File: src/rtl/keyed_dup_pkg.sv
// Shared state-encoding scheme and decode helpers for the keyed duplicated-state controllers.
// Codes: IDLE=0, Gi=1+i, Di=1+NKEY+i (D0 never used), FIN=1+2*NKEY, DFIN=2+2*NKEY.
package keyed_dup_pkg;

    localparam int unsigned SW = 5;

    typedef logic [SW-1:0] state_t;

    typedef enum logic [2:0] {
        K_IDLE,
        K_GEN,
        K_DEC,
        K_FIN,
        K_DFIN,
        K_ILL
    } kind_e;

    function automatic state_t st_idle();
        return '0;
    endfunction

    function automatic state_t st_gen(input int unsigned i);
        return SW'(1 + i);
    endfunction

    function automatic state_t st_dec(input int unsigned nkey, input int unsigned i);
        return SW'(1 + nkey + i);
    endfunction

    function automatic state_t st_fin(input int unsigned nkey);
        return SW'(1 + 2 * nkey);
    endfunction

    function automatic state_t st_dfin(input int unsigned nkey);
        return SW'(2 + 2 * nkey);
    endfunction

    function automatic kind_e state_kind(input state_t s, input int unsigned nkey);
        int unsigned v;
        v = 32'(s);
        if (v == 0)                               return K_IDLE;
        else if (v <= nkey)                       return K_GEN;
        else if (v >= nkey + 2 && v <= 2 * nkey)  return K_DEC;
        else if (v == 2 * nkey + 1)               return K_FIN;
        else if (v == 2 * nkey + 2)               return K_DFIN;
        else                                      return K_ILL;
    endfunction

    function automatic logic [2:0] state_idx(input state_t s, input int unsigned nkey);
        int unsigned v;
        v = 32'(s);
        case (state_kind(s, nkey))
            K_GEN:   return 3'(v - 1);
            K_DEC:   return 3'(v - 1 - nkey);
            default: return '0;
        endcase
    endfunction

    function automatic logic [3:0] stage_of(input state_t s, input int unsigned nkey);
        case (state_kind(s, nkey))
            K_GEN, K_DEC:  return 4'(state_idx(s, nkey)) + 4'd1;
            K_FIN, K_DFIN: return 4'(nkey + 1);
            default:       return '0;
        endcase
    endfunction

endpackage

File: src/rtl/keyed_dup_seq_sat_cnt.sv
// CW-bit saturating up-counter with synchronous clear; exposes the value it takes at the next edge.
module sat_cnt #(
    parameter int unsigned CW = 8
) (
    input  logic          clk,
    input  logic          i_rst_n,
    input  logic          i_clr,
    input  logic          i_en,
    output logic [CW-1:0] o_cnt_nxt
);

    logic [CW-1:0] r_cnt;

    always_comb begin
        o_cnt_nxt = r_cnt;
        if (i_clr)
            o_cnt_nxt = '0;
        else if (i_en && (r_cnt != '1))
            o_cnt_nxt = r_cnt + CW'(1);
    end

    always_ff @(posedge clk or negedge i_rst_n) begin
        if (!i_rst_n)
            r_cnt <= '0;
        else
            r_cnt <= o_cnt_nxt;
    end

endmodule

File: src/rtl/keyed_dup_seq.sv
// N-key sequencing controller with decoy twin chain; a wrong key bit silently masks the run length.
module keyed_dup_seq
    import keyed_dup_pkg::*;
#(
    parameter int unsigned          NKEY        = 4,
    parameter logic [NKEY-1:0]      CORRECT_KEY = 4'b1010,
    parameter int unsigned          CW          = 8,
    parameter logic [CW-1:0]        DECOY_MASK  = 8'hA5
) (
    input  logic                        clk,
    input  logic                        rst,
    input  logic                        start,
    input  logic                        adv,
    input  logic                        abort,
    input  logic [NKEY-1:0]             keyinput,
    output logic [$clog2(NKEY+2)-1:0]   stage,
    output logic                        busy,
    output logic                        done,
    output logic [CW-1:0]               result
);

    localparam int unsigned SGW = $clog2(NKEY + 2);

    state_t          r_state;
    state_t          w_next;
    kind_e           w_cur_kind;
    kind_e           w_nxt_kind;
    logic [2:0]      w_cur_idx;
    logic            w_key_ok;
    logic            w_last;
    logic            w_cnt_clr;
    logic            w_cnt_en;
    logic [CW-1:0]   w_cnt_nxt;
    logic [SGW-1:0]  r_stage;
    logic            r_busy;
    logic            r_done;
    logic [CW-1:0]   r_result;

    sat_cnt #(.CW(CW)) u_cnt (
        .clk       (clk),
        .i_rst_n   (rst),
        .i_clr     (w_cnt_clr),
        .i_en      (w_cnt_en),
        .o_cnt_nxt (w_cnt_nxt)
    );

    always_comb begin
        w_cur_kind = state_kind(r_state, NKEY);
        w_cur_idx  = state_idx(r_state, NKEY);
        w_key_ok   = 1'b0;
        for (int unsigned i = 0; i < NKEY; i++)
            if (32'(w_cur_idx) == i)
                w_key_ok = (keyinput[i] == CORRECT_KEY[i]);
        w_last     = (32'(w_cur_idx) == NKEY - 1);
        w_next     = st_idle();
        w_cnt_clr  = 1'b0;
        w_cnt_en   = 1'b0;
        case (w_cur_kind)
            K_IDLE: begin
                if (start) begin
                    w_next    = st_gen(0);
                    w_cnt_clr = 1'b1;
                end
            end
            K_GEN, K_DEC: begin
                w_cnt_en = 1'b1;
                if (abort)
                    w_next = st_idle();
                else if (adv) begin
                    // Decoy states never re-check the key, so once diverted the run stays masked.
                    if (w_cur_kind == K_GEN && w_key_ok)
                        w_next = w_last ? st_fin(NKEY) : st_gen(32'(w_cur_idx) + 1);
                    else
                        w_next = w_last ? st_dfin(NKEY) : st_dec(NKEY, 32'(w_cur_idx) + 1);
                end else
                    w_next = r_state;
            end
            default: w_next = st_idle();
        endcase
        w_nxt_kind = state_kind(w_next, NKEY);
    end

    // Outputs are decoded from the next state and registered alongside it.
    always_ff @(posedge clk or negedge rst) begin
        if (!rst) begin
            r_state  <= st_idle();
            r_stage  <= '0;
            r_busy   <= 1'b0;
            r_done   <= 1'b0;
            r_result <= '0;
        end else begin
            r_state <= w_next;
            r_stage <= SGW'(stage_of(w_next, NKEY));
            r_busy  <= (w_nxt_kind == K_GEN) || (w_nxt_kind == K_DEC);
            r_done  <= (w_nxt_kind == K_FIN) || (w_nxt_kind == K_DFIN);
            if (w_nxt_kind == K_FIN)
                r_result <= w_cnt_nxt;
            else if (w_nxt_kind == K_DFIN)
                r_result <= w_cnt_nxt ^ DECOY_MASK;
        end
    end

    assign stage  = r_stage;
    assign busy   = r_busy;
    assign done   = r_done;
    assign result = r_result;

endmodule

File: config.mk
export PLATFORM = ihp-sg13g2
export DESIGN_NAME = keyed_dup_seq
export DESIGN_NICKNAME = d
export VERILOG_FILES = /design/src/rtl/keyed_dup_pkg.sv /design/src/rtl/keyed_dup_seq_sat_cnt.sv /design/src/rtl/keyed_dup_seq.sv
export SDC_FILE = /design/constraint.sdc
export NUM_CORES = 1
export LEC_CHECK = 0
export BUFFER_PORTS_ARGS = -buffer_cell sg13g2_buf_2
export CORE_UTILIZATION = 55
export CTS_BUF_LIST = sg13g2_buf_4 sg13g2_buf_8
export DETAILED_ROUTE_END_ITERATION = 10
export PLACE_DENSITY = 0.89
export SYNTH_ARGS = -nofsm -noshare
export SYNTH_HDL_FRONTEND = slang
export SYNTH_HIERARCHICAL = 1
export SYNTH_SLANG_ARGS = --single-unit
export TNS_END_PERCENT = 100
File: constraint.sdc
create_clock -name clk -period 1.9 [get_ports clk]
set_clock_uncertainty 0.1 [all_clocks]
set_input_delay 0.19 -clock clk [delete_from_list [all_inputs] [get_ports clk]]
set_output_delay 0.19 -clock clk [all_outputs]
set_load 0.02 [all_outputs]
==> out/metrics.yaml, run 1 <==
yosys:
  ys_warn_count: 4
  netlist_instances: 173
  ys_seq_area_frac: 0.4464
  ys_ff_latch: 25
  synth_nets: 182
  avgSynthCellArea_um2: 15.86
  synth_cell_types: 30
  syn_area_mm2: 0.002743
die:
  core_area_mm2: 0.004768
  die_h_um: 105.6
  initial_core_util: 0.5753
  die_x_um: 105.6
  num_io_pins: 22
  fp.dieArea_mm2: 0.01116
  tapCellCount: 0
  row_count: 18
finish:
  syn2layout_area_growth_pct: 8.598
  antenna_cells: 0
  multi_input_area_mm2: 0.001321
  num-fill-cells: 244
  drive_gt1_frac: 0.1505
  regArea_mm2: 0.001225
  layout_common_cells: "dfrbpq_1 (25), buf_2 (21), buf_1 (15)"
  nets: 214
  layout_commonest_cell: "dfrbpq_1"
  fin_cells: 206
worst_setup_path:
  required_ps: 1880
  criticalPathCategory: "flop to flop"
  crit_path_start_kind: "flop"
  worst_setup_path_end_kind: "flop"
  worstPathArrival_ps: 1660
  cp_max_fo: 6
routing:
  drt_iter0_drc: 137
  viasPerCell: 6.675
  finalWirelength_um: 5091
  drc_errors: 0
  wl_per_cell_um: 24.71
  drt-pass1-iter-count: 4
  num_vias: 1375
  ant_nets: 0
sta:
  maxSlewViolCount: 0
  relSlewSlack: 0.9009
  fin_setup_tns_ps: 0
  fin_crit_sh: 0.8831
  worst_slew_pin_slew_ps: 248.4
  drv_fanout: 0
  fmax_ghz: 0.5960
  hold_viol_final: 0
  setup_viol: 0
  rsz0062_at_grt: "no"
  period_needed_ps: 1678
clocking:
  cts.sinks: 25
  clk_transition_reported_paths_ps: 50
  post-cts-setup-buffers: 0
  tritoncts: "built"
  clk_path_buf_depth: 2
  cts-buffers-inserted: 5
  cts_root_buffer: "buf_4"
  cts-hold-fix-buffers: 0
  clock_latency_ps: 200
  cts_resized: 0
  htree_levels: 2
global_routing:
  grt_max_degree: 9
  grt_pass1_wl_um: 8078
  antenna_found_initial: 0
  grt_pass1_vias: 1293
  track_usage: 0.06662
  grt_overflow: 0
worst_hold_path:
  hold_path_class: "input port to async pin"
placed_design:
  port_buffers: 21
  routabilityCongestion: 0.4721
  dp.cells: 198
  dpl.hpwl_um: 3956
power_and_ir_drop:
  ir_drop_uv: 5463
  totalPowerFinal_mw: 1.736
  leakage_nw: 127.6
  power_density_mw_per_mm2: 582.7
job:
  cap_violations: 0
status:
  status: "complete, no violations"
==> cell type report <==
| cell class | instances | share of cell area |
|---|---|---|
| clock buffer | 5 | 0.02436 |
| multi-input combinational | 129 | 0.4434 |
| sequential | 25 | 0.4111 |
| timing repair buffer | 36 | 0.1005 |
| inverter | 8 | 0.01523 |
| clock inverter | 3 | 0.005481 |
==> through the flow <==
stage | area [um^2] | utilization | hold WS [ps] | setup slack, ps
final | 2979 | 0.6248 | 123.9 | 222.1
after global routing | 2979 | 0.6248 | 114.8 | 78.37
after CTS | 2979 | 0.6248 | 117.3 | 240.0
after detailed placement | 2890 | 0.6062 | 195.0 | 281.7
after global placement | 2890 | 0.6062 | 188.6 | 389.7
after floorplan | 2743 | - | 187.0 | 468.7
==> worst max-delay path, stage by stage, from the launching register on <==
cell      delay, ps
dfrbpq_1        240
buf_1           170
nor2b_1         160
o21ai_1          70
nand2_1         110
and2_1          180
nand4_1         140
a21oi_1         160
and2_1          120
o21ai_1          60
nand3_1          60
==> final timing paths <==
| kind | startpoint | end | slack (ps) | depth (start not counted) |
|---|---|---|---|---|
| worst min register to register | result[5]$_DFFE_PN0P_ | result[5]$_DFFE_PN0P_ | 210 | 2 |
| worst min-delay path | rst | u_cnt/r_cnt[4]$_DFF_PN0_ | 120 | 1 |
| worst max register to register | r_state[0]$_DFF_PN0_ | result[7]$_DFFE_PN0P_ | 220 | 10 |
| worst max-delay path | r_state[0]$_DFF_PN0_ | result[7]$_DFFE_PN0P_ | 220 | 10 |
| min in group clk | result[5]$_DFFE_PN0P_ | result[5]$_DFFE_PN0P_ | 210 | 2 |
| max in group asynchronous | rst | result[7]$_DFFE_PN0P_ | 1290 | 2 |
==> sequential cells by signal, indices dropped and copies added, names as in the netlist <==
signal       flops
u_cnt/r_cnt      8
done             1
r_state          4
stage            3
result           8
busy             1
==> kinds of logic after synthesis <==
family	synth area share
and+or+nand+nor	0.2930
AOI/OAI and AO/OA	0.1329
DFF	0.4464
buffers and inverters	0.07209
muxes	0.03968
xor gates and xnor gates	0.01587
==> synth_stat cells, drive strengths merged <==
cell / n / area [um^2]
dfrbpq: 25 / 1225
nand2: 13 / 94.35
nand3: 10 / 90.72
nand4: 5 / 54.43
mux2: 6 / 108.9
nand3b: 1 / 12.70
inv: 8 / 45.36
nor3: 5 / 45.36
buf: 11 / 152.4
and2: 9 / 81.65
and4: 4 / 58.06
a21o: 5 / 63.50
o21ai: 10 / 90.72
a221oi: 3 / 43.55
a21oi: 13 / 134.3
nand2b: 10 / 90.72
xor2: 2 / 29.03
a22oi: 3 / 32.55
or2: 1 / 9.072
or4: 4 / 58.06
xnor2: 1 / 14.52
and3: 4 / 50.80
nor2: 13 / 94.35
nor2b: 7 / 63.50
==> power breakdown <==
part	switching, mW	internal [mW]	total, mW
sequential	0.0652	0.900	0.965
combinational	0.340	0.217	0.556
clock	0.113	0.102	0.215
total	0.517	1.22	1.74
==> metal layers <==
| layer | wire [um] | global-route usage |
|---|---|---|
| Metal2 | 2777 | 0.1864 |
| Metal4 | 405 | 0.008411 |
| Metal3 | 1907 | 0.08609 |
| Metal5 | 0 | 0 |
Power figures use the tool's default switching activity.
==> inputs of run 2 (changes only) <==
- SYNTH_HIERARCHICAL: 1 -> unset
==> run 2 against run 1 <==
Global-route usage rose by 0.17 points. Critical path type unchanged. Register-to-register slack got worse by 20 ps. Worst setup slack got worse by 18 ps.
==> out/metrics.yaml, run 2 <==
yosys:
  ys_seq_area_frac: 0.4386  # was 0.4464
  synth_ff_type: "dfrbpq_1"  # unchanged
  synth_top_area_share: 0.4386  # was 0.4464
  netlist_instances: 173  # unchanged
  synth_cell_types: 34  # was 30
  syn_area_mm2: 0.002792  # was 0.002743 mm^2
  ys_warn_count: 1  # was 4
  avgSynthCellArea_um2: 16.14  # was 15.86 um^2
  yosysMostFrequentCell: "dfrbpq_1"  # unchanged
  ys_ff_latch: 25  # unchanged
  synth_nets: 182  # unchanged
  yosys.area.top_type: "dfrbpq_1"  # unchanged
  ys_top_cells_by_area: "dfrbpq_1 (44%), mux2_1 (4.5%), a221oi_1 (4.2%)"  # was dfrbpq_1 (45%), mux2_1 (4.0%), nand2_1 (3.4%)
  synthTopCellsByCount: "dfrbpq_1 (25), inv_1 (14), nor2_1 (14), nand2_1 (11)"  # was dfrbpq_1 (25), nand2_1 (13), nor2_1 (13)
worst_setup_path:
  worstPathArrival_ps: 1670  # was 1660 ps
  worst_setup_path_end_kind: "flop"  # unchanged
  slowest_delay_ps: 320  # was 240 ps
  path_depth: 7  # was 10
  critPathLaunch: "r_state[0]$_DFF_PN0_"  # unchanged
  crit_path_start_kind: "flop"  # unchanged
  path_buf_inv: 1  # unchanged
  cpMaxStageDelayCell: "nor4_1"  # was dfrbpq_1
  rr_endpoint: "result[5]$_DFFE_PN0P_"  # was result[7]$_DFFE_PN0P_
  r2r_slack_ps: 200  # was 220 ps
  reg2reg_from: "r_state[0]$_DFF_PN0_"  # unchanged
  reg2regPathDepth: 7  # was 10
  required_ps: 1870  # was 1880 ps
  criticalPathCategory: "flop to flop"  # unchanged
  cp_max_fo: 7  # was 6
  crit_chain: "buf_1, o21ai_1, nor2b_1, nand4_1, nor4_1, or3_1, nand3_1"  # was buf_1, nor2b_1, o21ai_1, nand2_1, and2_1, nand4_1, a21oi_1, and2_1, o21ai_1, nand3_1
  endpoint: "result[5]$_DFFE_PN0P_"  # was result[7]$_DFFE_PN0P_
  cp_top_family: "simple AND/OR/NAND/NOR gates"  # unchanged
routing:
  ant_nets: 0  # unchanged
  viasPerCell: 6.874  # was 6.675
  wl_per_cell_um: 25.34  # was 24.71 um
  drt-pass1-iter-count: 5  # was 4
  drc_errors: 0  # unchanged
  num_vias: 1423  # was 1,375
  finalWirelength_um: 5245  # was 5091 um
  drt_iter0_drc: 186  # was 137
die:
  tapCellCount: 0  # unchanged
  core_area_mm2: 0.004801  # was 0.004768 mm^2
  row_count: 18  # unchanged
  initial_core_util: 0.5816  # was 0.5753
  die_x_um: 106.3  # was 105.6 um
  fp.dieArea_mm2: 0.01129  # was 0.01116 mm^2
  die_h_um: 106.3  # was 105.6 um
  num_io_pins: 22  # unchanged
placed_design:
  dp.cells: 199  # was 198
  dpl.hpwl_um: 4190  # was 3956 um
  port_buffers: 21  # unchanged
  dp_worst_setup_slack_ps: 292.4  # was 281.7 ps
  post_dp_cell_area_mm2: 0.002921  # was 0.002890 mm^2
  routabilityCongestion: 0.4762  # was 0.4721
clocking:
  clk_path_buf_depth: 2  # unchanged
  clock_latency_ps: 200  # about the same
  htree_levels: 2  # unchanged
  cts.sinks: 25  # unchanged
  cts-hold-fix-buffers: 0  # unchanged
  tritoncts: "built"  # unchanged
  cts-buffers-inserted: 5  # unchanged
  cts_root_buffer: "buf_4"  # unchanged
  cts_resized: 0  # unchanged
  post-cts-setup-buffers: 0  # unchanged
  clk_transition_reported_paths_ps: 50  # about the same
sta:
  maxSlewViolCount: 0  # unchanged
  rsz0062_at_grt: "no"  # unchanged
  period_needed_ps: 1696  # was 1678 ps
  holdWs_ps: 69.72  # was 123.9 ps
  setup_viol: 0  # unchanged
  worst_slack_ps: 203.9  # was 222.1 ps
  worst_slew_pin_slew_ps: 335.1  # was 248.4 ps
  fin_setup_tns_ps: 0  # unchanged
  relSlewSlack: 0.8664  # was 0.9009
  hold_viol_final: 0  # unchanged
  drv_fanout: 0  # unchanged
  fmax_ghz: 0.5896  # was 0.5960 GHz
  fin_crit_sh: 0.8927  # was 0.8831
finish:
  layout_common_cells: "dfrbpq_1 (25), buf_2 (21), inv_1 (17)"  # was dfrbpq_1 (25), buf_2 (21), buf_1 (15)
  syn2layout_area_growth_pct: 7.797  # was 8.598%
  drive_gt1_frac: 0.1498  # was 0.1505
  final_area_mm2: 0.003010  # was 0.002979 mm^2
  layout_commonest_cell: "dfrbpq_1"  # unchanged
  nets: 215  # was 214
  antenna_cells: 0  # unchanged
  fin_cells: 207  # was 206
power_and_ir_drop:
  ir_drop_uv: 6363  # was 5463 uV
  power_density_mw_per_mm2: 610.5  # was 582.7 mW/mm^2
  power_frac_clock: 0.117  # was 0.124
  leakage_nw: 126.2  # was 127.6 nW
  p_switching_mw: 0.5736  # was 0.5174 mW
  p_comb_frac: 0.354  # was 0.320
  seqPwrFrac: 0.529  # was 0.556
  p_sw_frac: 0.3121  # was 0.2981
  internal-power_mw: 1.264  # was 1.218 mW
global_routing:
  track_usage: 0.06828  # was 0.06662
  grt_max_degree: 9  # unchanged
  grt_pass1_wl_um: 8280  # was 8078 um
  grt_pass1_vias: 1360  # was 1,293
  grt_overflow: 0  # unchanged
  antenna_found_initial: 0  # unchanged
status:
  status: "complete, no violations"  # unchanged
job:
  cap_violations: 0  # unchanged
worst_hold_path:
  hold_path_class: "input port to flop"  # was input port to async pin
  hold_depth: 2
-- run 2: changes by cell type in the layout (fill, tap and decap cells not counted), sizes merged, moves of 4 or more --
cell | previous run | this run
a21oi | 13 | 9
nor4 | 0 | 7
inv | 11 | 18
a221oi | 3 | 8
nand2b | 10 | 1
nand3 | 10 | 6
-- run 2: worst min path at each step --
stage | to | from
6_report | stage[1]$_DFF_PN0_ | abort
2_1_floorplan | stage[1]$_DFF_PN0_ | abort
3_3_place_gp | result[0]$_DFFE_PN0P_ | result[0]$_DFFE_PN0P_
3_5_place_dp | result[6]$_DFFE_PN0P_ | result[6]$_DFFE_PN0P_
5_1_grt | stage[1]$_DFF_PN0_ | abort
4_1_cts | stage[1]$_DFF_PN0_ | abort
-- run 2: power groups by stage --
stage	combinational, mW	sequential [mW]	clock, mW
after floorplan	0.479	1.01	0
after global placement	0.614	0.973	0
after detailed placement	0.640	0.981	0
after CTS	0.646	0.969	0.221
after global routing	0.719	0.984	0.241
final	0.651	0.971	0.216
-- run 2: cells by family (layout without fill, tap and decap cells) --
| family | count (synthesis) | after routing | synth area share |
|---|---|---|---|
| AOI/OAI and AO/OA | 35 | 35 | 0.1390 |
| xor gates and xnor gates | 2 | 2 | 0.01040 |
| buffers and inverters | 23 | 57 | 0.08707 |
| DFF | 25 | 25 | 0.4386 |
| muxes | 7 | 7 | 0.04549 |
| and+or+nand+nor | 81 | 81 | 0.2794 |
-- run 2: layout make-up --
type	instances	area, um^2
multi-input cells	125	1325
repair buffers	34	284.9
clock inverters	3	16.33
inverters	15	87.09
fillers	251	1791
clock buffers	5	72.58
flip-flops and latches	25	1225
-- run 2: per-layer routing --
| metal | track usage | up-vias | part of all wire | routed length, um |
|---|---|---|---|---|
| Metal5 | 0 | - | 0 | 0 |
| Metal4 | 0.005231 | 0 | 0.082 | 431 |
| Metal3 | 0.1012 | 84 | 0.41 | 2168 |
| Metal2 | 0.1765 | 633 | 0.50 | 2645 |
| Metal1 | - | 706 | - | - |
-- run 2: through the flow --
stage | utilization | power, mW
finish | 0.6270 | 1.838
global route | 0.6270 | 1.943
CTS | 0.6270 | 1.836
detailed placement | 0.6085 | 1.621
global placement | 0.6085 | 1.587
floorplan | - | 1.485
==> inputs of run 3 (changes only) <==
- REMOVE_ABC_BUFFERS: unset -> 1
- clock period: 1.9 -> 1.8 ns (I/O delays scaled with it)
==> run 3 against run 2 <==
Via count down 1.1%. Power rose by 5.9%. Final cell count stayed put. Worst setup slack got worse by 79 ps. Maximum frequency up 1.2%. Count of clock-buffer cells in the layout is the same. Register-to-register slack got worse by 80 ps. Largest cell class unchanged.
==> out/metrics.yaml, run 3 (same netlist as run 2, synthesis figures left out) <==
status:
  status: "complete, no violations"  # unchanged
sta:
  fin_crit_sh: 0.9308  # was 0.8927
  maxSlewViolCount: 0  # unchanged
  holdWs_ps: 65.50  # was 69.72 ps
  relSlewSlack: 0.8708  # was 0.8664
  fin_setup_tns_ps: 0  # unchanged
  hold_viol_final: 0  # unchanged
  worst_slew_pin_slew_ps: 324.1  # was 335.1 ps
  rsz0062_at_grt: "no"  # unchanged
  drv_fanout: 0  # unchanged
  worst_slack_ps: 124.5  # was 203.9 ps
  period_needed_ps: 1676  # was 1696 ps
  setup_viol: 0  # unchanged
  fmax_ghz: 0.5968  # was 0.5896 GHz
finish:
  final_util: 0.6308  # was 0.6270
  layout_common_cells: "dfrbpq_1 (25), buf_2 (22), inv_1 (17)"  # was dfrbpq_1 (25), buf_2 (21), inv_1 (17)
  num-fill-cells: 251  # unchanged
  layout_commonest_cell: "dfrbpq_1"  # unchanged
  final_area_mm2: 0.003028  # was 0.003010 mm^2
  syn2layout_area_growth_pct: 8.447  # was 7.797%
  drive_gt1_frac: 0.1594  # was 0.1498
  antenna_cells: 0  # unchanged
  nets: 215  # unchanged
clocking:
  htree_levels: 2  # unchanged
  tritoncts: "built"  # unchanged
  clk_transition_reported_paths_ps: 40  # was 50 ps
  post-cts-setup-buffers: 0  # unchanged
  clock_latency_ps: 190  # was 200 ps
  cts-hold-fix-buffers: 0  # unchanged
  cts.sinks: 25  # unchanged
  cts_root_buffer: "buf_4"  # unchanged
  cts_resized: 0  # unchanged
  clk_path_buf_depth: 2  # unchanged
  cts-buffers-inserted: 5  # unchanged
die:
  num_io_pins: 22  # unchanged
  core_area_mm2: 0.004801  # unchanged
  initial_core_util: 0.5816  # unchanged
  row_count: 18  # unchanged
  fp.dieArea_mm2: 0.01129  # unchanged
  die_h_um: 106.3  # unchanged
  die_x_um: 106.3  # unchanged
  tapCellCount: 0  # unchanged
worst_setup_path:
  worstPathArrival_ps: 1650  # was 1670 ps
  r2r_slack_ps: 120  # was 200 ps
  worst_setup_path_end_kind: "flop"  # unchanged
  cp_max_fo: 8  # was 7
  required_ps: 1770  # was 1870 ps
  reg2regPathDepth: 9  # was 7
  crit_path_start_kind: "flop"  # unchanged
  reg2reg_from: "r_state[0]$_DFF_PN0_"  # unchanged
  criticalPathCategory: "flop to flop"  # unchanged
  rr_endpoint: "result[1]$_DFFE_PN0P_"  # was result[5]$_DFFE_PN0P_
placed_design:
  port_buffers: 21  # unchanged
  dp_worst_setup_slack_ps: 156.5  # was 292.4 ps
  routabilityCongestion: 0.4652  # was 0.4762
  dpl.hpwl_um: 3988  # was 4190 um
  post_dp_cell_area_mm2: 0.002932  # was 0.002921 mm^2
power_and_ir_drop:
  leakage_nw: 124.9  # was 126.2 nW
  ir_drop_uv: 5698  # was 6363 uV
  power_density_mw_per_mm2: 642.6  # was 610.5 mW/mm^2
routing:
  drt_iter0_drc: 115  # was 186
  metal4_length_um: 364  # was 431 um
  viasPerCell: 6.797  # was 6.874
  dr_wl_metal3_um: 2170  # was 2168 um
  num_vias: 1407  # was 1,423
  wl_metal2_um: 2413  # was 2645 um
  drt-pass1-iter-count: 4  # was 5
  wl_per_cell_um: 23.94  # was 25.34 um
  ant_nets: 0  # unchanged
  finalWirelength_um: 4956  # was 5245 um
  drc_errors: 0  # unchanged
global_routing:
  grt_overflow: 0  # unchanged
  grt_pass1_wl_um: 8474  # was 8280 um
  track_usage: 0.06781  # was 0.06828
  antenna_found_initial: 0  # unchanged
  grt_pass1_vias: 1425  # was 1,360
  grt_max_degree: 9  # unchanged
worst_hold_path:
  holdPathEnd: "stage[1]$_DFF_PN0_"  # unchanged
  hold_path_class: "input port to flop"  # unchanged
  hold_start: "abort"  # unchanged
  hold_depth: 2  # unchanged
job:
  cap_violations: 0  # unchanged
-- run 3: cell types whose count changed in the layout (fill, tap and decap cells not counted) --
cell | before | now
buf_1 | 13 | 11
buf_2 | 21 | 22
buf_8 | 0 | 1
-- run 3: layout make-up --
class / instances / area [um^2] / area share
clock buffer: 5 / 72.58 / 0.02397
clock inverter: 3 / 16.33 / 0.005392
inverter: 15 / 87.09 / 0.02876
multi-input combinational: 125 / 1325 / 0.4374
sequential: 25 / 1225 / 0.4044
timing repair buffer: 34 / 303.0 / 0.1001
-- run 3: how the worst max path moves through the flow --
stage	startpoint	cells after the start	end	slack, ps
after floorplan	r_state[0]$_DFF_PN0_	7	result[1]$_DFFE_PN0P_	130
after global placement	r_state[0]$_DFF_PN0_	9	result[3]$_DFFE_PN0P_	230
after detailed placement	r_state[1]$_DFF_PN0_	8	result[7]$_DFFE_PN0P_	160
after CTS	r_state[1]$_DFF_PN0_	8	result[7]$_DFFE_PN0P_	130
after global routing	r_state[0]$_DFF_PN0_	9	result[7]$_DFFE_PN0P_	10
final	r_state[0]$_DFF_PN0_	9	result[1]$_DFFE_PN0P_	120
-- run 3: per-stage QoR --
step           cells  total power [mW]
2_1_floorplan    165             1.470
4_1_cts          206             1.940
3_5_place_dp     198             1.717
3_3_place_gp     198             1.684
5_1_grt          207             2.062
6_report         207             1.946
-- run 3: critical path, stage by stage, from the launching register on --
cell	delay [ps]
dfrbpq_1	280
buf_8	130
buf_1	130
and3_1	170
a221oi_1	50
or3_1	230
inv_1	120
nand2b_2	130
inv_4	70
mux2_1	160
-- run 3: report_power, final --
group	switching (mW)	internal, mW
registers	0.0832	0.948
clock network	0.116	0.108
logic	0.399	0.293
-- run 3: metal layers --
layer,GRT usage,part of all wire
Metal2,0.1696,0.49
Metal5,0,0.0014
Metal3,0.1052,0.44
Metal4,0.004795,0.073
